$ cat src/rtl/sprite_blitter.sv
// sprite_blitter
//   Pixel-stream sequencer between the game FSM and the VGA adapter. A start
//   pulse walks a rectangular region one pixel per clock, issuing ROM
//   addresses and one plot strobe per visible pixel.
//   Modes: 00 draw sprite at (px,py), 01 erase sprite footprint from the
//   background ROM, 10 redraw full background, 11 reserved (no plots).
//
// Handshake: start is sampled only in IDLE; busy is high from the cycle after
//   start until the last plot; done is a one-cycle pulse the cycle after that.
//   There is no back-pressure: the VGA adapter must accept plot every cycle.
//
// Pipeline: stage 1 registers rom_addr for pixel k (cycle k+1); stage 2
//   registers vga_x/vga_y and the plot qualifier (cycle k+2), aligned with
//   the 1-cycle ROM latency, so colour is simply rom_data.
//
// Optional macro: TRANSPARENCY_EN -- in sprite mode, pixels whose colour
//   equals TRANSP_KEY are not plotted.
//
// Ports:
//   clk, resetn           clock, asynchronous active-low reset
//   start, mode, px, py   request, mode, sprite top-left (latched at start)
//   rom_data              colour from selected ROM (1-cycle latency)
//   rom_addr, rom_sel     ROM address, 0 = sprite ROM, 1 = background ROM
//   vga_x, vga_y, colour  pixel coordinate and colour
//   plot                  VGA write strobe
//   busy, done            transfer in progress / completion pulse
//   dbg_state             current FSM state (0 IDLE, 1 RUN, 2 DONE)
module sprite_blitter #(
  parameter int SPR_W   = 12,
  parameter int SPR_H   = 16,
  parameter int SCR_W   = 160,
  parameter int SCR_H   = 120,
  parameter int COORD_W = 8,
  parameter int ADDR_W  = 15,
  parameter int COL_W   = 3,
  parameter logic [COL_W-1:0] TRANSP_KEY = '0
) (
  input  logic               clk,
  input  logic               resetn,
  input  logic               start,
  input  logic [1:0]         mode,
  input  logic [COORD_W-1:0] px,
  input  logic [COORD_W-1:0] py,
  input  logic [COL_W-1:0]   rom_data,
  output logic [ADDR_W-1:0]  rom_addr,
  output logic               rom_sel,
  output logic [COORD_W-1:0] vga_x,
  output logic [COORD_W-1:0] vga_y,
  output logic [COL_W-1:0]   colour,
  output logic               plot,
  output logic               busy,
  output logic               done,
  output logic [1:0]         dbg_state
);

  typedef enum logic [1:0] {S_IDLE = 2'd0, S_RUN = 2'd1, S_DONE = 2'd2} state_t;

  localparam logic [1:0] M_SPR   = 2'b00;
  localparam logic [1:0] M_ERASE = 2'b01;
  localparam logic [1:0] M_BG    = 2'b10;
  localparam logic [1:0] M_RSV   = 2'b11;

  localparam logic [COORD_W:0] SCR_W_C = (COORD_W+1)'(SCR_W);
  localparam logic [COORD_W:0] SCR_H_C = (COORD_W+1)'(SCR_H);

  state_t state_q, state_d;
  logic [1:0]         mode_q;
  logic [COORD_W-1:0] px_q, py_q, col_q, row_q, col_d, row_d;

  // Mode/origin used for the address of the next pixel: the live inputs on
  // the start edge, the latched copies afterwards.
  logic [1:0]         m_cur;
  logic [COORD_W-1:0] px_cur, py_cur, w_last, h_last;
  logic               last_px;
  logic [ADDR_W-1:0]  addr_d;
  logic [COORD_W:0]   sx, sy;
  logic               vis;
  logic               plot_q, spr_q;

  always_comb begin
    m_cur   = (state_q == S_IDLE) ? mode : mode_q;
    px_cur  = (state_q == S_IDLE) ? px   : px_q;
    py_cur  = (state_q == S_IDLE) ? py   : py_q;
    w_last  = (m_cur == M_BG) ? COORD_W'(SCR_W - 1) : COORD_W'(SPR_W - 1);
    h_last  = (m_cur == M_BG) ? COORD_W'(SCR_H - 1) : COORD_W'(SPR_H - 1);
    last_px = (col_q == w_last) && (row_q == h_last);

    state_d = state_q;
    col_d   = col_q;
    row_d   = row_q;
    case (state_q)
      S_IDLE: begin
        if (start) begin
          col_d   = '0;
          row_d   = '0;
          state_d = (mode == M_RSV) ? S_DONE : S_RUN;
        end
      end
      S_RUN: begin
        if (last_px) begin
          state_d = S_DONE;
        end else if (col_q == w_last) begin
          col_d = '0;
          row_d = row_q + 1'b1;
        end else begin
          col_d = col_q + 1'b1;
        end
      end
      S_DONE:  state_d = S_IDLE;
      default: state_d = S_IDLE;
    endcase

    // Address of the pixel that will be current after this edge.
    if (m_cur == M_ERASE)
      addr_d = ADDR_W'((32'(py_cur) + 32'(row_d)) * 32'(SCR_W)
                       + 32'(px_cur) + 32'(col_d));
    else
      addr_d = ADDR_W'(32'(row_d) * (32'(w_last) + 32'd1) + 32'(col_d));

    // Screen position of the current pixel; one extra bit catches the carry
    // out of COORD_W so wrapped coordinates are clipped, not plotted.
    if (mode_q == M_BG) begin
      sx = {1'b0, col_q};
      sy = {1'b0, row_q};
    end else begin
      sx = {1'b0, px_q} + {1'b0, col_q};
      sy = {1'b0, py_q} + {1'b0, row_q};
    end
    vis = (sx < SCR_W_C) && (sy < SCR_H_C);
  end

  always_ff @(posedge clk or negedge resetn) begin
    if (!resetn) begin
      state_q  <= S_IDLE;
      mode_q   <= M_SPR;
      px_q     <= '0;
      py_q     <= '0;
      col_q    <= '0;
      row_q    <= '0;
      rom_addr <= '0;
      rom_sel  <= 1'b0;
      vga_x    <= '0;
      vga_y    <= '0;
      plot_q   <= 1'b0;
      spr_q    <= 1'b0;
      busy     <= 1'b0;
      done     <= 1'b0;
    end else begin
      state_q <= state_d;
      col_q   <= col_d;
      row_q   <= row_d;
      if (state_q == S_IDLE && start) begin
        mode_q   <= mode;
        px_q     <= px;
        py_q     <= py;
        rom_sel  <= (mode == M_ERASE) || (mode == M_BG);
        rom_addr <= addr_d;
        busy     <= 1'b1;
      end else if (state_q == S_RUN) begin
        rom_addr <= addr_d;
      end
      // Stage 2: coordinates and qualifier of the pixel now on rom_addr.
      plot_q <= (state_q == S_RUN) && vis;
      spr_q  <= (mode_q == M_SPR);
      if (state_q == S_RUN) begin
        vga_x <= sx[COORD_W-1:0];
        vga_y <= sy[COORD_W-1:0];
      end
      if (state_q == S_DONE) busy <= 1'b0;
      done <= (state_q == S_DONE);
    end
  end

  assign colour    = rom_data;
  assign dbg_state = state_q;

`ifdef TRANSPARENCY_EN
  assign plot = plot_q & (~spr_q | (rom_data != TRANSP_KEY));
`else
  assign plot = plot_q;
`endif

endmodule

$ cat config.mk
export PLATFORM = asap7
export DESIGN_NAME = sprite_blitter
export DESIGN_NICKNAME = d
export VERILOG_FILES = /design/src/rtl/sprite_blitter.sv
export SDC_FILE = /design/constraint.sdc
export NUM_CORES = 1
export LEC_CHECK = 0
export BUFFER_PORTS_ARGS = -buffer_cell BUFx4_ASAP7_75t_R
export CORE_ASPECT_RATIO = 1.75
export CORE_MARGIN = 1.5
export CORE_UTILIZATION = 45
export CORNER = BC
export CTS_CLUSTER_SIZE = 14
export DETAILED_ROUTE_END_ITERATION = 7
export HOLD_SLACK_MARGIN = 5.0
export PLACE_DENSITY = 0.77
export SLEW_MARGIN = 20
export SYNTH_ARGS = -nofsm -noshare
export SYNTH_HDL_FRONTEND = slang
export SYNTH_SLANG_ARGS = --single-unit
$ cat constraint.sdc
# times in ps, capacitances in fF
create_clock -name clk -period 770 [get_ports clk]
set_input_delay 154 -clock clk [delete_from_list [all_inputs] [get_ports clk]]
set_output_delay 154 -clock clk [all_outputs]
set_load 0.5 [all_outputs]
$ cat asap7_excerpts/config.mk
# Excerpt of asap7/config.mk
# A value set with ?= is a default, which the design's own settings replace.
export DONT_USE_CELLS          = *x1p*_ASAP7* *xp*_ASAP7*
export DONT_USE_CELLS          += SDF* ICG*
export IO_PLACER_H             ?= M4
export IO_PLACER_V             ?= M5
export MIN_ROUTING_LAYER       ?= M2
export MIN_CLK_ROUTING_LAYER   ?= M4
export MAX_ROUTING_LAYER       ?= M7
$ cat asap7_excerpts/tech.lef
# Excerpt of asap7/lef/asap7_tech_1x_201209.lef
LAYER M1
  TYPE ROUTING ;
  DIRECTION VERTICAL ;
  PITCH 0.036 ;
  WIDTH 0.018 ;
END M1
LAYER M2
  TYPE ROUTING ;
  DIRECTION HORIZONTAL ;
  WIDTH 0.018 ;
  PITCH 0.045 0.036 ;
END M2
LAYER M3
  TYPE ROUTING ;
  DIRECTION VERTICAL ;
  PITCH 0.036 ;
  WIDTH 0.018 ;
END M3
LAYER M4
  TYPE ROUTING ;
  DIRECTION HORIZONTAL ;
  PITCH 0.048 ;
  WIDTH 0.024 ;
END M4
LAYER M5
  TYPE ROUTING ;
  DIRECTION VERTICAL ;
  PITCH 0.048 ;
  WIDTH 0.024 ;
END M5
LAYER M6
  TYPE ROUTING ;
  DIRECTION HORIZONTAL ;
  PITCH 0.064 ;
  WIDTH 0.032 ;
END M6
LAYER M7
  TYPE ROUTING ;
  DIRECTION VERTICAL ;
  PITCH 0.064 ;
  WIDTH 0.032 ;
  TYPE ROUTING ;
  DIRECTION VERTICAL ;
END M7
# Excerpt of asap7/lef/asap7sc7p5t_28_R_1x_220121a.lef
SITE asap7sc7p5t
  CLASS CORE ;
  SIZE 0.054 BY 0.270 ;
END asap7sc7p5t
$ cat asap7_excerpts/setRC.tcl
# Excerpt of asap7/setRC.tcl
# Resistance in kohm and capacitance in fF, per um of wire. Final timing uses extracted values instead.
set_layer_rc -layer M2 -resistance 4.62311E-02 -capacitance 1.84542E-01
set_layer_rc -layer M3 -resistance 3.63251E-02 -capacitance 1.53955E-01
set_layer_rc -layer M4 -resistance 2.03083E-02 -capacitance 1.89434E-01
set_layer_rc -layer M5 -resistance 1.93005E-02 -capacitance 1.71593E-01
set_layer_rc -layer M6 -resistance 1.18619E-02 -capacitance 1.76146E-01
set_layer_rc -layer M7 -resistance 1.25311E-02 -capacitance 1.47030E-01
set_wire_rc -signal -resistance 3.23151E-02 -capacitance 1.73323E-01
set_wire_rc -clock -resistance 5.13971E-02 -capacitance 1.44549E-01
$ cat asap7_excerpts/cells.lib
/* Parts of the Liberty data used for synthesis and timing (excerpt, values as in the source). It
   holds, for a selection of cell families, the type with the most instances after synthesis of run
   1. It also covers part of the worst setup path after layout of run 1. Some of that path's arcs
   have their delay table, with only the index points near the path's slews and loads. Of an arc's
   conditions, only those that set its delay on the path are kept. Further tables are examples, with
   their first few index points only. All files have the units and conditions of the first.
   Everything else is left out. */
/* asap7/lib/NLDM/asap7sc7p5t_AO_RVT_FF_nldm_211120.lib.gz */
library (asap7sc7p5t_AO_RVT_FF_nldm_211120) {
  delay_model : table_lookup;
  capacitive_load_unit (1,ff);
  leakage_power_unit : "1pW";
  time_unit : "1ps";
  voltage_unit : "1V";
  input_threshold_pct_fall : 50;
  input_threshold_pct_rise : 50;
  nom_temperature : 0;
  nom_voltage : 0.77;
  output_threshold_pct_fall : 50;
  output_threshold_pct_rise : 50;
  slew_lower_threshold_pct_fall : 10;
  slew_lower_threshold_pct_rise : 10;
  slew_upper_threshold_pct_fall : 90;
  slew_upper_threshold_pct_rise : 90;
  operating_conditions (PVT_0P77V_0C) {
    process : 1;
    temperature : 0;
    voltage : 0.77;
  }
  lu_table_template (delay_template_7x7_x1) {
    variable_1 : input_net_transition;
    variable_2 : total_output_net_capacitance;
  }
  cell (AO21x1_ASAP7_75t_R) {
    area : 0.08748;
    leakage_power () {
      value : 82.0151;
    }
    pin (Y) {
      direction : output;
      function : "(A1 * A2) + (B)";
      timing () {
        related_pin : "B";
        timing_sense : positive_unate;
        timing_type : combinational;
        when : "(!A1 * A2)";
        cell_rise (delay_template_7x7_x1) {
          index_1 ("10, 20");
          index_2 ("5.76, 11.52, 23.04");
          values ( \
            "25.4949, 40.6422, 70.8095", \
            "27.7224, 42.8609, 73.0289" \
          );
        }
      }
    }
    pin (A1) {
      direction : input;
      capacitance : 0.620008;
    }
    pin (A2) {
      direction : input;
      capacitance : 0.634173;
    }
    pin (B) {
      direction : input;
      capacitance : 0.634463;
    }
  }
}
/* asap7/lib/NLDM/asap7sc7p5t_INVBUF_RVT_FF_nldm_220122.lib.gz */
library (asap7sc7p5t_INVBUF_RVT_FF_nldm_211120) {
  lu_table_template (delay_template_7x7_x1) {
    variable_1 : input_net_transition;
    variable_2 : total_output_net_capacitance;
  }
  cell (BUFx4_ASAP7_75t_R) {
    area : 0.10206;
    pin (Y) {
      direction : output;
      function : "A";
      timing () {
        related_pin : "A";
        timing_sense : positive_unate;
        timing_type : combinational;
        cell_fall (delay_template_7x7_x1) {
          index_1 ("5, 10");
          index_2 ("2.88, 5.76");
          values ( \
            "18.9473, 21.5124", \
            "20.4529, 23.065" \
          );
        }
      }
    }
    pin (A) {
      direction : input;
      capacitance : 0.581966;
    }
  }
  cell (INVx1_ASAP7_75t_R) {
    area : 0.04374;
    leakage_power () {
      value : 32.6162;
    }
    pin (Y) {
      direction : output;
      function : "!A";
      timing () {
        related_pin : "A";
        timing_sense : negative_unate;
        timing_type : combinational;
        cell_rise (delay_template_7x7_x1) {
          index_1 ("10, 20, 40");
          index_2 ("0.72, 1.44, 2.88");
          values ( \
            "6.61307, 8.77241, 12.5882", \
            "8.68634, 11.5546, 16.0743", \
            "11.5826, 15.3862, 21.4407" \
          );
        }
      }
    }
    pin (A) {
      direction : input;
      capacitance : 0.683716;
    }
  }
}
/* asap7/lib/NLDM/asap7sc7p5t_SIMPLE_RVT_FF_nldm_211120.lib.gz */
library (asap7sc7p5t_SIMPLE_RVT_FF_nldm_250407) {
  lu_table_template (delay_template_7x7) {
    variable_1 : input_net_transition;
    variable_2 : total_output_net_capacitance;
  }
  power_lut_template (power_template_7x7) {
    variable_1 : input_transition_time;
    variable_2 : total_output_net_capacitance;
  }
  cell (AND3x1_ASAP7_75t_R) {
    area : 0.08748;
    pin (Y) {
      direction : output;
      function : "(A * B * C)";
      timing () {
        related_pin : "C";
        timing_sense : positive_unate;
        timing_type : combinational;
        cell_rise (delay_template_7x7) {
          index_1 ("40, 80");
          index_2 ("0.72, 1.44");
          values ( \
            "20.7297, 23.4116", \
            "23.4045, 26.1564" \
          );
        }
      }
    }
    pin (A) {
      direction : input;
      capacitance : 0.653322;
    }
    pin (B) {
      direction : input;
      capacitance : 0.612447;
    }
    pin (C) {
      direction : input;
      capacitance : 0.645417;
    }
  }
  cell (OR3x1_ASAP7_75t_R) {
    area : 0.08748;
    pin (Y) {
      direction : output;
      function : "(A) + (B) + (C)";
      timing () {
        related_pin : "A";
        timing_sense : positive_unate;
        timing_type : combinational;
        cell_fall (delay_template_7x7) {
          index_1 ("20, 40, 80");
          index_2 ("1.44, 2.88, 5.76, 11.52");
          values ( \
            "24.6317, 28.8915, 36.2849, 49.9621", \
            "29.1725, 33.542, 41.0852, 54.8386", \
            "35.8486, 40.2492, 47.8224, 61.7935" \
          );
        }
      }
    }
    pin (A) {
      direction : input;
      capacitance : 0.653695;
    }
    pin (B) {
      direction : input;
      capacitance : 0.613187;
    }
    pin (C) {
      direction : input;
      capacitance : 0.646268;
    }
  }
  cell (XNOR2x2_ASAP7_75t_R) {
    area : 0.16038;
    cell_leakage_power : 154.365;
    leakage_power () {
      value : 154.365;
    }
    pin (Y) {
      direction : output;
      function : "(A * B) + (!A * !B)";
      timing () {
        related_pin : "B";
        timing_sense : non_unate;
        timing_type : combinational;
        cell_rise (delay_template_7x7) {
          index_1 ("5, 10");
          index_2 ("1.44, 2.88");
          values ( \
            "20.2804, 22.5535", \
            "21.748, 24.0141" \
          );
        }
      }
      internal_power () {
        related_pin : "B";
        rise_power (power_template_7x7) {
          index_1 ("5, 10, 20");
          index_2 ("1.44, 2.88");
          values ( \
            "1.28126, 1.30148", \
            "1.26902, 1.28803", \
            "1.2616, 1.28099" \
          );
        }
      }
    }
    pin (A) {
      direction : input;
      capacitance : 1.08224;
    }
    pin (B) {
      direction : input;
      capacitance : 1.01434;
    }
  }
}
/* asap7/lib/NLDM/asap7sc7p5t_SEQ_RVT_FF_nldm_220123.lib */
library (asap7sc7p5t_SEQ_RVT_FF_nldm_220123) {
  power_lut_template (passive_power_template_7x1) {
    variable_1 : input_transition_time;
  }
  cell (DFFASRHQNx1_ASAP7_75t_R) {
    area : 0.37908;
    leakage_power () {
      value : 190.671;
    }
    pin (QN) {
      direction : output;
      function : "IQN";
    }
    pin (CLK) {
      direction : input;
      capacitance : 0.503152;
      internal_power () {
        when : "(!D * !RESETN * !SETN * !QN)";
        rise_power (passive_power_template_7x1) {
          index_1 ("5, 10");
          values ( \
            "0.3345, 0.32966" \
          );
        }
      }
    }
    pin (D) {
      direction : input;
      capacitance : 0.623429;
    }
    pin (RESETN) {
      direction : input;
      capacitance : 0.802909;
    }
    pin (SETN) {
      direction : input;
      capacitance : 1.16446;
    }
    ff (IQN,IQNN) {
      clear : "!SETN";
      clocked_on : "CLK";
      next_state : "!D";
      preset : "!RESETN";
    }
  }
}
# The excerpt's cells in the synthesized netlist of run 1
# synth_cells_by_type
cell_type,n,area_um2
INVx1,110,4.811
AO21x1,88,7.698
DFFASRHQNx1,71,26.915
XNOR2x2,53,8.500
AND3x1,38,3.324
OR3x1,38,3.324
other types (46),467,54.427
total,865,109.000

# Worst setup path after layout of run 1, arc by arc
# Loads are pin plus wire capacitance. Wire resistance can move a delay away from a plain table lookup.
# layout_path_start
path_kind,in2reg
port_arrival_ps,154.0
# layout_arcs
cell_type,arc,edges,wire_delay_in_ps,input_transition_ps,fanout,output_load_fF,arc_delay_ps
BUFx4,A -> Y,fall -> fall,0.0,0.1,5,3.82,18.2
INVx1,A -> Y,fall -> rise,0.3,10.7,2,1.32,8.6
OR3x2,B -> Y,rise -> rise,0.1,10.8,4,4.74,18.5
AND5x2,E -> Y,rise -> rise,0.5,18.1,6,5.49,37.1
OA21x2,A1 -> Y,rise -> rise,0.5,25.1,13,11.70,35.3
AND5x1,D -> Y,rise -> rise,1.6,41.2,2,1.44,35.2
AO21x1,B -> Y,rise -> rise,0.1,16.9,11,10.39,38.4
AND3x1,C -> Y,rise -> rise,0.8,67.4,1,0.75,22.7
OA21x2,A2 -> Y,rise -> rise,0.1,10.0,1,1.13,16.0
XNOR2x2,B -> Y,rise -> rise,0.1,8.3,2,1.86,21.9
INVx1,A -> Y,rise -> fall,0.0,10.6,1,0.59,5.6
AND2x2,B -> Y,fall -> fall,0.0,6.0,1,2.39,15.6
(+2 left out),n/a,n/a,n/a,n/a,n/a,n/a,n/a
OR3x1,A -> Y,fall -> fall,0.1,35.2,3,2.90,32.4
INVx1,A -> Y,fall -> rise,0.2,20.1,2,2.45,14.7
FAx1,CI -> CON,rise -> fall,0.2,19.4,3,2.55,22.8
OR2x2,A -> Y,fall -> fall,0.3,34.6,1,1.25,22.2
OA31x2,A3 -> Y,fall -> fall,0.1,8.0,1,1.23,16.9
OA31x2,A3 -> Y,fall -> fall,0.1,10.7,2,2.37,19.6
MAJx2,C -> Y,fall -> fall,0.2,12.3,1,1.32,21.1
MAJx2,C -> Y,fall -> fall,0.1,9.8,2,2.12,21.9
OAI21x1,A2 -> Y,fall -> rise,0.1,11.5,1,1.16,10.2
NAND2x1,B -> Y,rise -> fall,0.1,15.0,1,1.02,7.7
XNOR2x2,B -> Y,fall -> rise,0.1,9.6,1,1.21,21.2
OA31x2,A3 -> Y,rise -> rise,0.1,8.1,1,0.77,17.9
# layout_capture
arrival_ps,725.0
t_required_ps,806.0
slack_ps,80.9

==> metrics.log, run 1 <==
INFO  metric placed_cell_area = 119 µm²
INFO  metric synth_seq_cells = 71
INFO  metric cts_hold_repair.buffers = 0
INFO  metric worstSetupPathType = input port to flop
INFO  metric asyncSetResetFlopFracSynth = 1.00
INFO  metric cts_setup_buffers = 0
INFO  metric yosysSeqAreaShare = 0.247
INFO  metric placed_wire_length_estimate_after_detailed_placement = 1.88 mm
INFO  metric avgSynthCellArea = 0.126 µm²
INFO  metric routed_via_density = 6.98
INFO  metric port_buffers = 57
INFO  metric wl_m3 = 1.39 mm
INFO  metric post_cts_resized = 0
INFO  metric transition_at_the_pin_with_the_smallest_max_transition_slack = 165 ps
INFO  metric share_of_post_route_cells_with_drive_strength_above_1 = 0.357
INFO  metric initial_utilization = 0.459
INFO  metric wl_m4 = 179 µm
INFO  metric ctsRootBufferMaster = BUFx4
INFO  metric max_slew_margin = 0.483
INFO  metric tritoncts = built
INFO  metric yosys_cell_types = 52
INFO  metric routed-via-count = 7788
INFO  metric hold-worst-slack = 37.9 ps
INFO  metric die_x = 14.8 µm
INFO  metric p_per_area = 13800 nW/µm²
INFO  metric maximum_net_fanout_on_the_critical_path = 13
INFO  metric grtUsageTotal = 0.0845
INFO  metric p_leak = 72.6 nW
INFO  metric timing.final.hold_violations = 0
INFO  metric final_cells = 1116
INFO  metric chip_height = 23.6 µm
INFO  metric yosysMostFrequentCell = INVx1
INFO  metric die_area = 348 µm²
INFO  metric gp_congestion = 0.555
INFO  metric final_antenna_net_count = 0
INFO  metric final.min_clock_period = 689 ps
INFO  metric yosys_warnings = 1
INFO  metric fin_crit_sh = 0.895
INFO  metric dp_cells = 1100
INFO  metric num_antenna_cells = 0
INFO  metric startpoint_type = input port
INFO  metric grt_setup_unrepaired = false
INFO  metric wirelength = 2.34 mm
INFO  metric share_of_yosys_cell_area_claimed_by_the_top_area_cell_type = 0.247
INFO  metric post_drt_wl_per_cell = 2.10 µm
INFO  metric clkSlewWorstSetupHoldPaths = 19 ps
INFO  metric cts_buffers = 9
INFO  metric synth_largest_area_cell = DFFASRHQNx1
INFO  metric synthCells = 865
INFO  metric preCtsSetupSlack = 32.7 ps
INFO  metric cap_viol_max_count = 0
INFO  metric totalNegativeSetupSlack = 0 ps
INFO  metric synth_top_flop_cell = DFFASRHQNx1
INFO  metric core_area = 237 µm²
INFO  metric final_instance_area = 121 µm²
INFO  metric globalRouteOverflowTotal = 0
INFO  metric worst_hold_path_type = flop to flop
INFO  metric skew = 3.79 ps
INFO  metric remaining_drc_errors = 0
INFO  metric detail_route.wirelength.m2 = 697 µm
INFO  metric finalSetupViolCount = 0
INFO  metric run_status = complete, no violations
INFO  metric timing.final.max_slew_violations = 0
INFO  metric grt_pass1_vias = 7494
INFO  metric fmax = 1.45 GHz
INFO  metric syn-cell-area = 109 µm²
INFO  metric final_layout_fill_cell_count = 1249
INFO  metric layout.nets = 1019
INFO  metric yosys-top-cells-area = DFFASRHQNx1, XNOR2x2, AO21x1
INFO  metric drt_pass1_iterations = 4
INFO  metric critPathRequiredTime = 806 ps
INFO  metric synthesis_to_finish_area_growth = 10.6%
INFO  metric post_route_setup_slack = 80.9 ps
INFO  metric io_pins = 64
INFO  metric timing.critical_path.to_type = flop
INFO  metric power.ir.vdd_worst = 2.82 mV
INFO  metric max-clock-path-buffers = 2
INFO  metric ctsHtreeMaxLevel = 3
INFO  metric cp.arrival = 725 ps
INFO  metric drt_iter0_drc = 244
INFO  metric worstSkewPairLatency = 50 ps
INFO  metric rows = 75
INFO  metric synth_commonest_cells = INVx1, AO21x1, DFFASRHQNx1
INFO  metric clock_tree_sinks = 71
INFO  metric grt_pass1_wl = 3.76 mm
INFO  metric grt_max_degree = 72
final cells by class:
type	count	area, µm²	area share
Inverter	118	5.28	0.0438
Clock inverter	6	0.539	0.00447
Sequential cell	71	26.9	0.223
Timing Repair Buffer	74	7.30	0.0606
Tie cell	71	3.11	0.0257
Multi-Input combinational cell	616	72.0	0.597
Clock buffer	10	1.09	0.00907
Tap cell	150	4.37	0.0363
sequential cells by signal, summed over array words and instances (netlist names), 2 cells and up:
name and count:
col_q 8, py_q 8, vga_y 8, row_q 8, rom_addr 15, mode_q 2, dbg_state 2, vga_x 8
px_q 8
routing by layer:
metal	share of wire	GRT usage
M7	0	0
M6	0	0
M5	0.031	0.0225
M4	0.076	0.0221
M3	0.59	0.208
M2	0.30	0.151
cells by family after synthesis:
kind of cell,count (synthesis),synth area share
AOI/OAI and AO/OA,237,0.245
xor gates and xnor gates,76,0.112
adders and majority gates,43,0.0745
buffers and inverters,177,0.0922
DFF,71,0.247
other,1,0.000401
and+or+nand+nor,260,0.228
placed cells by master (no fill, tap or decap), drive strengths merged, types with 2 or more instances in the layout:
master	n
INV	124
AO21	89
BUF	84
DFFASRHQN	71
TIEHI	71
XNOR2	57
NAND2	51
AND2	48
OR3	40
AND3	39
OA21	36
FA	34
OA211	32
NOR2	27
AOI21	26
XOR2	19
OR2	17
AND4	13
OAI21	11
MAJ	9
OR4	7
NOR3	6
AOI211	6
AO221	6
OA31	6
AO32	6
NAND3	5
OA33	4
OA22	4
AO31	4
AND5	4
OR5	3
AO22	2
power breakdown:
part           total, mW  leakage, nW  internal, mW  switching (mW)
Sequential         0.261         7.92         0.212          0.0488
Clock             0.0966         1.24        0.0390          0.0576
Combinational       1.31         63.5         0.673           0.636
worst max-delay path, stage by stage:
cell and delay, ps:
BUFx4 18, INVx1 9, OR3x2 18, AND5x2 37, OA21x2 35, AND5x1 35, AO21x1 38, AND3x1 23
OA21x2 16, XNOR2x2 22, INVx1 6, AND2x2 16, FAx1 63, OR3x1 32, INVx1 15, FAx1 23
OR2x2 22, OA31x2 17, OA31x2 20, MAJx2 21, MAJx2 22, OAI21x1 10, NAND2x1 8, XNOR2x2 21
OA31x2 18
metrics by stage:
| step | power (mW) | util |
|---|---|---|
| global placement | 1.57 | 0.501 |
| CTS | 1.67 | 0.508 |
| detailed placement | 1.58 | 0.501 |
| floorplan | 1.42 | - |
| global route | 1.73 | 0.508 |
| finish | 1.67 | 0.508 |
path summary, 6_finish.rpt:
check,from,end,slack (ps),cells after the start
max in group asynchronous,resetn,row_q[3],602,1
max,mode[1],rom_addr[13],81,25
min in group asynchronous,resetn,px_q[2],121,1
min reg2reg,rom_addr[4],rom_addr[4],38,1
min,rom_addr[4],rom_addr[4],38,1
max reg2reg,dbg_state[0],rom_addr[13],98,24
No activity file was read; power rests on OpenSTA's default activity.
==> run 2, diff against run 1 <==
--- a/config.mk
+++ b/config.mk
@@ -6,6 +6,8 @@
 export NUM_CORES = 1
 export LEC_CHECK = 0
 export BUFFER_PORTS_ARGS = -buffer_cell BUFx4_ASAP7_75t_R
+export CELL_PAD_IN_SITES_DETAIL_PLACEMENT = 0
+export CELL_PAD_IN_SITES_GLOBAL_PLACEMENT = 1
 export CORE_ASPECT_RATIO = 1.75
 export CORE_MARGIN = 1.5
 export CORE_UTILIZATION = 45
@@ -13,7 +15,7 @@
 export CTS_CLUSTER_SIZE = 14
 export DETAILED_ROUTE_END_ITERATION = 7
 export HOLD_SLACK_MARGIN = 5.0
-export PLACE_DENSITY = 0.77
+export PLACE_DENSITY = 0.89
 export SLEW_MARGIN = 20
 export SYNTH_ARGS = -nofsm -noshare
 export SYNTH_HDL_FRONTEND = slang
==> metrics.log, run 2 (same netlist as run 1, synthesis figures left out) <==
INFO  metric run_status = complete, no violations (unchanged)
INFO  metric fin_crit_sh = 0.893 (was 0.895)
INFO  metric ctsRootBufferMaster = BUFx4 (unchanged)
INFO  metric die_x = 14.8 µm (unchanged)
INFO  metric cts_buffers = 9 (unchanged)
INFO  metric grtUsageTotal = 0.0827 (was 0.0845)
INFO  metric globalRouteOverflowTotal = 0 (unchanged)
INFO  metric layout_common_cells = INVx1, AO21x1, DFFASRHQNx1, TIEHIx1, BUFx4 (unchanged)
INFO  metric mostFrequentLayoutCell = INVx1 (unchanged)
INFO  metric p_leak = 72.6 nW (about the same)
INFO  metric die_area = 348 µm² (unchanged)
INFO  metric max-clock-path-buffers = 2 (unchanged)
INFO  metric post_drt_wl_per_cell = 2.12 µm (was 2.10 µm)
INFO  metric placed_cell_area = 119 µm² (about the same)
INFO  metric largest_reg_flops = 15 (unchanged)
INFO  metric cts_setup_buffers = 0 (unchanged)
INFO  metric post_cts_resized = 0 (unchanged)
INFO  metric routed-via-count = 7841 (was 7788)
INFO  metric crit_family = simple AND/OR/NAND/NOR gates (unchanged)
INFO  metric p_per_area = 13800 nW/µm² (about the same)
INFO  metric fmax = 1.45 GHz (about the same)
INFO  metric chip_height = 23.6 µm (unchanged)
INFO  metric final_antenna_net_count = 0 (unchanged)
INFO  metric longest_individual_stage_delay_on_the_worst_path = 61 ps (was 63 ps)
INFO  metric worstSetupPathType = input port to flop (unchanged)
INFO  metric power.ir.vdd_worst = 3.83 mV (was 2.82 mV)
INFO  metric grt_max_degree = 72 (unchanged)
INFO  metric finalSetupViolCount = 0 (unchanged)
INFO  metric routed_via_density = 7.04 (was 6.98)
INFO  metric drt_iter0_drc = 212 (was 244)
INFO  metric ctsHtreeMaxLevel = 3 (unchanged)
INFO  metric initial_utilization = 0.459 (unchanged)
INFO  metric totalNegativeSetupSlack = 0 ps (unchanged)
INFO  metric worst_r2r_endpoint = rom_addr[13] (unchanged)
INFO  metric max_slew_margin = 0.483 (about the same)
INFO  metric drt_pass1_iterations = 6 (was 4)
INFO  metric timing.final.hold_violations = 0 (unchanged)
INFO  metric port_buffers = 57 (unchanged)
INFO  metric final.min_clock_period = 687 ps (was 689 ps)
INFO  metric hold-path-cell-count = 1 (unchanged)
INFO  metric holdPathEnd = rom_addr[4] (unchanged)
INFO  metric cp.arrival = 723 ps (was 725 ps)
INFO  metric rr_worst_depth = 24 (unchanged)
INFO  metric grt_pass1_vias = 7183 (was 7494)
INFO  metric core_area = 237 µm² (unchanged)
INFO  metric startpoint_type = input port (unchanged)
INFO  metric seqPwrFrac = 0.157 (about the same)
INFO  metric critPathRequiredTime = 806 ps (about the same)
INFO  metric final_instance_area = 121 µm² (about the same)
INFO  metric tritoncts = built (unchanged)
INFO  metric dp_cells = 1098 (was 1100)
INFO  metric p_sw_frac = 0.445 (about the same)
INFO  metric critPathSlowestCell = FAx1 (unchanged)
INFO  metric cap_viol_max_count = 0 (unchanged)
INFO  metric clkSlewWorstSetupHoldPaths = 19 ps (about the same)
INFO  metric grt_setup_unrepaired = false (unchanged)
INFO  metric combinationalPowerShare = 0.780 (was 0.786)
INFO  metric timing.critical_path.to_type = flop (unchanged)
INFO  metric num_antenna_cells = 0 (unchanged)
INFO  metric power.total = 1.67 mW (about the same)
INFO  metric clock_tree_sinks = 71 (unchanged)
INFO  metric share_of_post_route_cells_with_drive_strength_above_1 = 0.356 (was 0.357)
INFO  metric rows = 75 (unchanged)
INFO  metric crit-reg2reg-launch = dbg_state[0] (unchanged)
INFO  metric skew = 4.14 ps (was 3.79 ps)
INFO  metric p_int = 0.925 mW (was 0.924 mW)
INFO  metric switching_power = 0.743 mW (was 0.742 mW)
INFO  metric final_cells = 1114 (was 1116)
INFO  metric setup.reg_to_reg.worst_slack = 86 ps (was 98 ps)
INFO  metric io_pins = 64 (unchanged)
INFO  metric top_register = rom_addr (unchanged)
INFO  metric transition_at_the_pin_with_the_smallest_max_transition_slack = 165 ps (about the same)
INFO  metric grt_pass1_wl = 3.66 mm (was 3.76 mm)
INFO  metric worstSkewPairLatency = 51 ps (was 50 ps)
INFO  metric synthesis_to_finish_area_growth = 10.8% (was 10.6%)
INFO  metric timing.final.max_slew_violations = 0 (unchanged)
INFO  metric cp.depth = 25 (unchanged)
INFO  metric gr-usage-m4 = 0.0235 (was 0.0221)
INFO  metric placed_wire_length_estimate_after_detailed_placement = 1.87 mm (was 1.88 mm)
INFO  metric maximum_net_fanout_on_the_critical_path = 13 (unchanged)
INFO  metric worst_hold_path_type = flop to flop (unchanged)
INFO  metric groute.layer.m3.usage = 0.200 (was 0.208)
INFO  metric wirelength = 2.36 mm (was 2.34 mm)
INFO  metric min-delay-start = rom_addr[4] (unchanged)
INFO  metric power_frac_clock = 0.062 (was 0.058)
INFO  metric cp_num_buf_inv = 4 (unchanged)
INFO  metric gp_congestion = 0.559 (was 0.555)
INFO  metric gr_peak_layer = M3 (unchanged)
INFO  metric layout.nets = 1017 (was 1019)
INFO  metric grt_util_m2 = 0.152 (was 0.151)
INFO  metric cts_hold_repair.buffers = 0 (unchanged)
INFO  metric remaining_drc_errors = 0 (unchanged)
## run 2: changes by cell type in the layout (fill, tap and decap cells not counted)
cell	delta
BUFx3	-2
CKINVDCx5p33	+1
INVx3	-2
INVx4	+1
BUFx12	+1
BUFx8	-1
## run 2: final cells by class
class | count | area, µm²
Fill cell | 1258 | 117
Clock buffer | 10 | 1.15
Multi-Input combinational cell | 616 | 72.0
Timing Repair Buffer | 72 | 7.13
Clock inverter | 6 | 0.802
Sequential cell | 71 | 26.9
Tap cell | 150 | 4.37
Tie cell | 71 | 3.11
Inverter | 118 | 5.28
## run 2: layer usage
layer | vias up | wire length, µm | part of all wire
M2 | 4378 | 722 | 0.31
M5 | 0 | 63 | 0.027
M6 | 0 | 0 | 0
M7 | - | 0 | 0
M3 | 437 | 1380 | 0.59
M1 | 2961 | - | -
M4 | 65 | 188 | 0.080
## run 2: worst reg2reg max path: cells and delay by family (launching register included)
kind	cells	stage delay, ps
and+or+nand+nor	9	246
AOI/OAI and AO/OA	7	157
adders and majority gates	4	128
DFF	1	76
xor gates and xnor gates	2	43
buffers and inverters	2	20
## run 2: worst max-delay path by stage
| stage | from | to | slack [ps] |
|---|---|---|---|
| floorplan | mode[1] | rom_addr[13] | 78 |
| finish | mode[1] | rom_addr[13] | 83 |
| CTS | mode[1] | rom_addr[13] | 88 |
| detailed placement | mode[1] | rom_addr[13] | 35 |
| global route | dbg_state[0] | rom_addr[13] | 67 |
| global placement | mode[1] | rom_addr[13] | 41 |
## run 2: stage by stage
step                worst slack (ps)  hold slack (ps)  utilization
finish                          82.6             38.1        0.509
global route                    67.4             39.8        0.509
CTS                             88.1             38.5        0.509
detailed placement              35.2             38.4        0.501
global placement                41.3             38.1        0.501
floorplan                       77.5             36.9            -
## run 2: power groups by stage
stage	Combinational [mW]	Sequential (mW)	Clock (mW)
floorplan	1.17	0.249	0
global placement	1.30	0.266	0
detailed placement	1.30	0.266	0
CTS	1.31	0.262	0.106
global route	1.35	0.266	0.111
finish	1.30	0.262	0.104
==> run 3, diff against run 2 <==
--- a/config.mk
+++ b/config.mk
@@ -5,7 +5,7 @@
 export SDC_FILE = /design/constraint.sdc
 export NUM_CORES = 1
 export LEC_CHECK = 0
-export BUFFER_PORTS_ARGS = -buffer_cell BUFx4_ASAP7_75t_R
+export BUFFER_PORTS_ARGS = -buffer_cell BUFx2_ASAP7_75t_R
 export CELL_PAD_IN_SITES_DETAIL_PLACEMENT = 0
 export CELL_PAD_IN_SITES_GLOBAL_PLACEMENT = 1
 export CORE_ASPECT_RATIO = 1.75
@@ -15,6 +15,7 @@
 export CTS_CLUSTER_SIZE = 14
 export DETAILED_ROUTE_END_ITERATION = 7
 export HOLD_SLACK_MARGIN = 5.0
+export MAX_ROUTING_LAYER = M5
 export PLACE_DENSITY = 0.89
 export SLEW_MARGIN = 20
 export SYNTH_ARGS = -nofsm -noshare
==> metrics.log, run 3 (same netlist as run 1, synthesis figures left out) <==
INFO  metric grt_setup_unrepaired = false (unchanged)
INFO  metric grt_pass1_vias = 7327 (was 7183)
INFO  metric layout.nets = 1019 (was 1017)
INFO  metric ctsHtreeMaxLevel = 3 (unchanged)
INFO  metric footprint_of_the_multi_input_gates = 72.0 µm² (unchanged)
INFO  metric max_slew_margin = 0.488 (was 0.483)
INFO  metric critPathRequiredTime = 806 ps (about the same)
INFO  metric power.ir.vdd_worst = 3.39 mV (was 3.83 mV)
INFO  metric totalNegativeSetupSlack = 0 ps (unchanged)
INFO  metric dp_cells = 1100 (was 1098)
INFO  metric seqPwrFrac = 0.159 (was 0.157)
INFO  metric worst_hold_path_type = flop to flop (unchanged)
INFO  metric die_area = 348 µm² (unchanged)
INFO  metric post_route_setup_slack = 87.3 ps (was 82.6 ps)
INFO  metric rows = 75 (unchanged)
INFO  metric top_register = rom_addr (unchanged)
INFO  metric worstSetupEndpoint = rom_addr[13] (unchanged)
INFO  metric combinationalPowerShare = 0.779 (was 0.780)
INFO  metric cp.arrival = 719 ps (was 723 ps)
INFO  metric grtUsageTotal = 0.111 (was 0.0827)
INFO  metric timing.final.max_slew_violations = 0 (unchanged)
INFO  metric port_buffers = 57 (unchanged)
INFO  metric globalRouteOverflowTotal = 0 (unchanged)
INFO  metric power_frac_clock = 0.062 (about the same)
INFO  metric timing.critical_path.to_type = flop (unchanged)
INFO  metric cts_setup_buffers = 0 (unchanged)
INFO  metric post_cts_resized = 0 (unchanged)
INFO  metric final_cells = 1116 (was 1114)
INFO  metric skew = 4.09 ps (was 4.14 ps)
INFO  metric p_per_area = 13800 nW/µm² (about the same)
INFO  metric largest_reg_flops = 15 (unchanged)
INFO  metric drt_pass1_iterations = 4 (was 6)
INFO  metric gp_congestion = 0.592 (was 0.559)
INFO  metric sequential_cell_area = 26.9 µm² (unchanged)
INFO  metric worstSetupPathType = input port to flop (unchanged)
INFO  metric preCtsSetupSlack = 36.8 ps (was 35.2 ps)
INFO  metric clkSlewWorstSetupHoldPaths = 18 ps (was 19 ps)
INFO  metric timing.final.hold_violations = 0 (unchanged)
INFO  metric crit-reg2reg-launch = dbg_state[1] (was dbg_state[0])
INFO  metric p_sw_frac = 0.449 (was 0.445)
INFO  metric tritoncts = built (unchanged)
INFO  metric min-delay-start = rom_addr[4] (unchanged)
INFO  metric hold-worst-slack = 38.7 ps (was 38.1 ps)
INFO  metric power.total = 1.65 mW (was 1.67 mW)
INFO  metric ctsRootBufferMaster = BUFx4 (unchanged)
INFO  metric share_of_post_route_cells_with_drive_strength_above_1 = 0.357 (was 0.356)
INFO  metric transition_at_the_pin_with_the_smallest_max_transition_slack = 164 ps (was 165 ps)
INFO  metric mostFrequentLayoutCell = INVx1 (unchanged)
INFO  metric clock_tree_sinks = 71 (unchanged)
INFO  metric setup.reg_to_reg.worst_slack = 94 ps (was 86 ps)
INFO  metric grt_max_degree = 43 (was 72)
INFO  metric chip_height = 23.6 µm (unchanged)
INFO  metric worst_r2r_endpoint = rom_addr[13] (unchanged)
INFO  metric routed-via-count = 7826 (was 7841)
INFO  metric die_x = 14.8 µm (unchanged)
INFO  metric worstSkewPairLatency = 51 ps (about the same)
INFO  metric max-clock-path-buffers = 2 (unchanged)
INFO  metric grt_pass1_wl = 3.72 mm (was 3.66 mm)
INFO  metric remaining_drc_errors = 0 (unchanged)
INFO  metric cap_viol_max_count = 0 (unchanged)
INFO  metric finalSetupViolCount = 0 (unchanged)
INFO  metric num_antenna_cells = 0 (unchanged)
INFO  metric initial_utilization = 0.459 (unchanged)
INFO  metric rr_worst_depth = 24 (unchanged)
INFO  metric switching_power = 0.740 mW (was 0.743 mW)
INFO  metric fmax = 1.46 GHz (was 1.45 GHz)
INFO  metric run_status = complete, no violations (unchanged)
INFO  metric fin_crit_sh = 0.887 (was 0.893)
INFO  metric p_int = 0.908 mW (was 0.925 mW)
INFO  metric placed_wire_length_estimate_after_detailed_placement = 1.91 mm (was 1.87 mm)
INFO  metric routed_via_density = 7.01 (was 7.04)
INFO  metric drt_iter0_drc = 170 (was 212)
INFO  metric startpoint_type = input port (unchanged)
INFO  metric core_area = 237 µm² (unchanged)
INFO  metric p_leak = 71.0 nW (was 72.6 nW)
INFO  metric cts_hold_repair.buffers = 0 (unchanged)
INFO  metric layout_common_cells = INVx1, AO21x1, DFFASRHQNx1, TIEHIx1, BUFx2 (was INVx1, AO21x1, DFFASRHQNx1, TIEHIx1, BUFx4)
INFO  metric cts_buffers = 9 (unchanged)
INFO  metric post_drt_wl_per_cell = 2.13 µm (was 2.12 µm)
INFO  metric synthesis_to_finish_area_growth = 9.22% (was 10.8%)
INFO  metric final.min_clock_period = 683 ps (was 687 ps)
INFO  metric wirelength = 2.38 mm (was 2.36 mm)
INFO  metric final_antenna_net_count = 0 (unchanged)
INFO  metric final_layout_fill_cell_count = 1252 (was 1258)
INFO  metric io_pins = 64 (unchanged)
INFO  metric critPathLaunch = mode[1] (unchanged)
INFO  metric maximum_net_fanout_on_the_critical_path = 13 (unchanged)
-- run 3: changes by cell type in the layout (fill, tap and decap cells not counted), sizes merged --
cell     change
INV          -1
BUF          +4
CKINVDC      -1
-- run 3: power groups by stage --
| stage | Clock [mW] | Combinational [mW] | Sequential [mW] |
|---|---|---|---|
| finish | 0.102 | 1.28 | 0.262 |
| detailed placement | 0 | 1.29 | 0.265 |
| CTS | 0.104 | 1.29 | 0.262 |
| floorplan | 0 | 1.17 | 0.249 |
| global route | 0.109 | 1.34 | 0.265 |
| global placement | 0 | 1.28 | 0.265 |
-- run 3: critical path: stages --
cell	delay [ps]
BUFx2	15
INVx1	9
OR3x2	18
AND5x2	37
OA21x2	35
AND5x1	35
AO21x1	39
AND3x1	23
OA21x2	16
XNOR2x2	22
INVx1	6
AND2x2	16
FAx1	62
OR3x1	32
INVx1	14
FAx1	22
OR2x2	22
OA31x2	17
OA31x2	19
MAJx2	21
MAJx2	22
OAI21x1	10
NAND2x1	8
XNOR2x2	21
OA31x2	18
-- run 3: area by class of cell --
cell class                      count  area share
Timing Repair Buffer               74      0.0474
Sequential cell                    71       0.226
Multi-Input combinational cell    616       0.605
Tie cell                           71      0.0261
Tap cell                          150      0.0367
Clock inverter                      4     0.00282
Inverter                          118      0.0443
Clock buffer                       12      0.0118
-- run 3: per-stage QoR --
step	utilization	area, µm²
after floorplan	-	112
after global placement	0.494	117
after detailed placement	0.494	117
after CTS	0.502	119
after global routing	0.502	119
final	0.502	119
-- run 3: worst min path at each step --
stage | end | cells past startpoint
4_1_cts | rom_addr[4] | 1
3_3_place_gp | rom_addr[4] | 1
2_1_floorplan | rom_addr[4] | 1
6_report | rom_addr[4] | 1
3_5_place_dp | rom_addr[4] | 1
5_1_grt | rom_addr[4] | 1
-- run 3: routing by layer --
metal | wire length [µm] | up-vias | GRT usage
M1 | - | 2966 | -
M2 | 743 | 4403 | 0.155
M3 | 1420 | 401 | 0.209
M4 | 161 | 56 | 0.0204
M5 | 56 | 0 | 0.0204
M6 | 0 | 0 | -
M7 | 0 | - | -
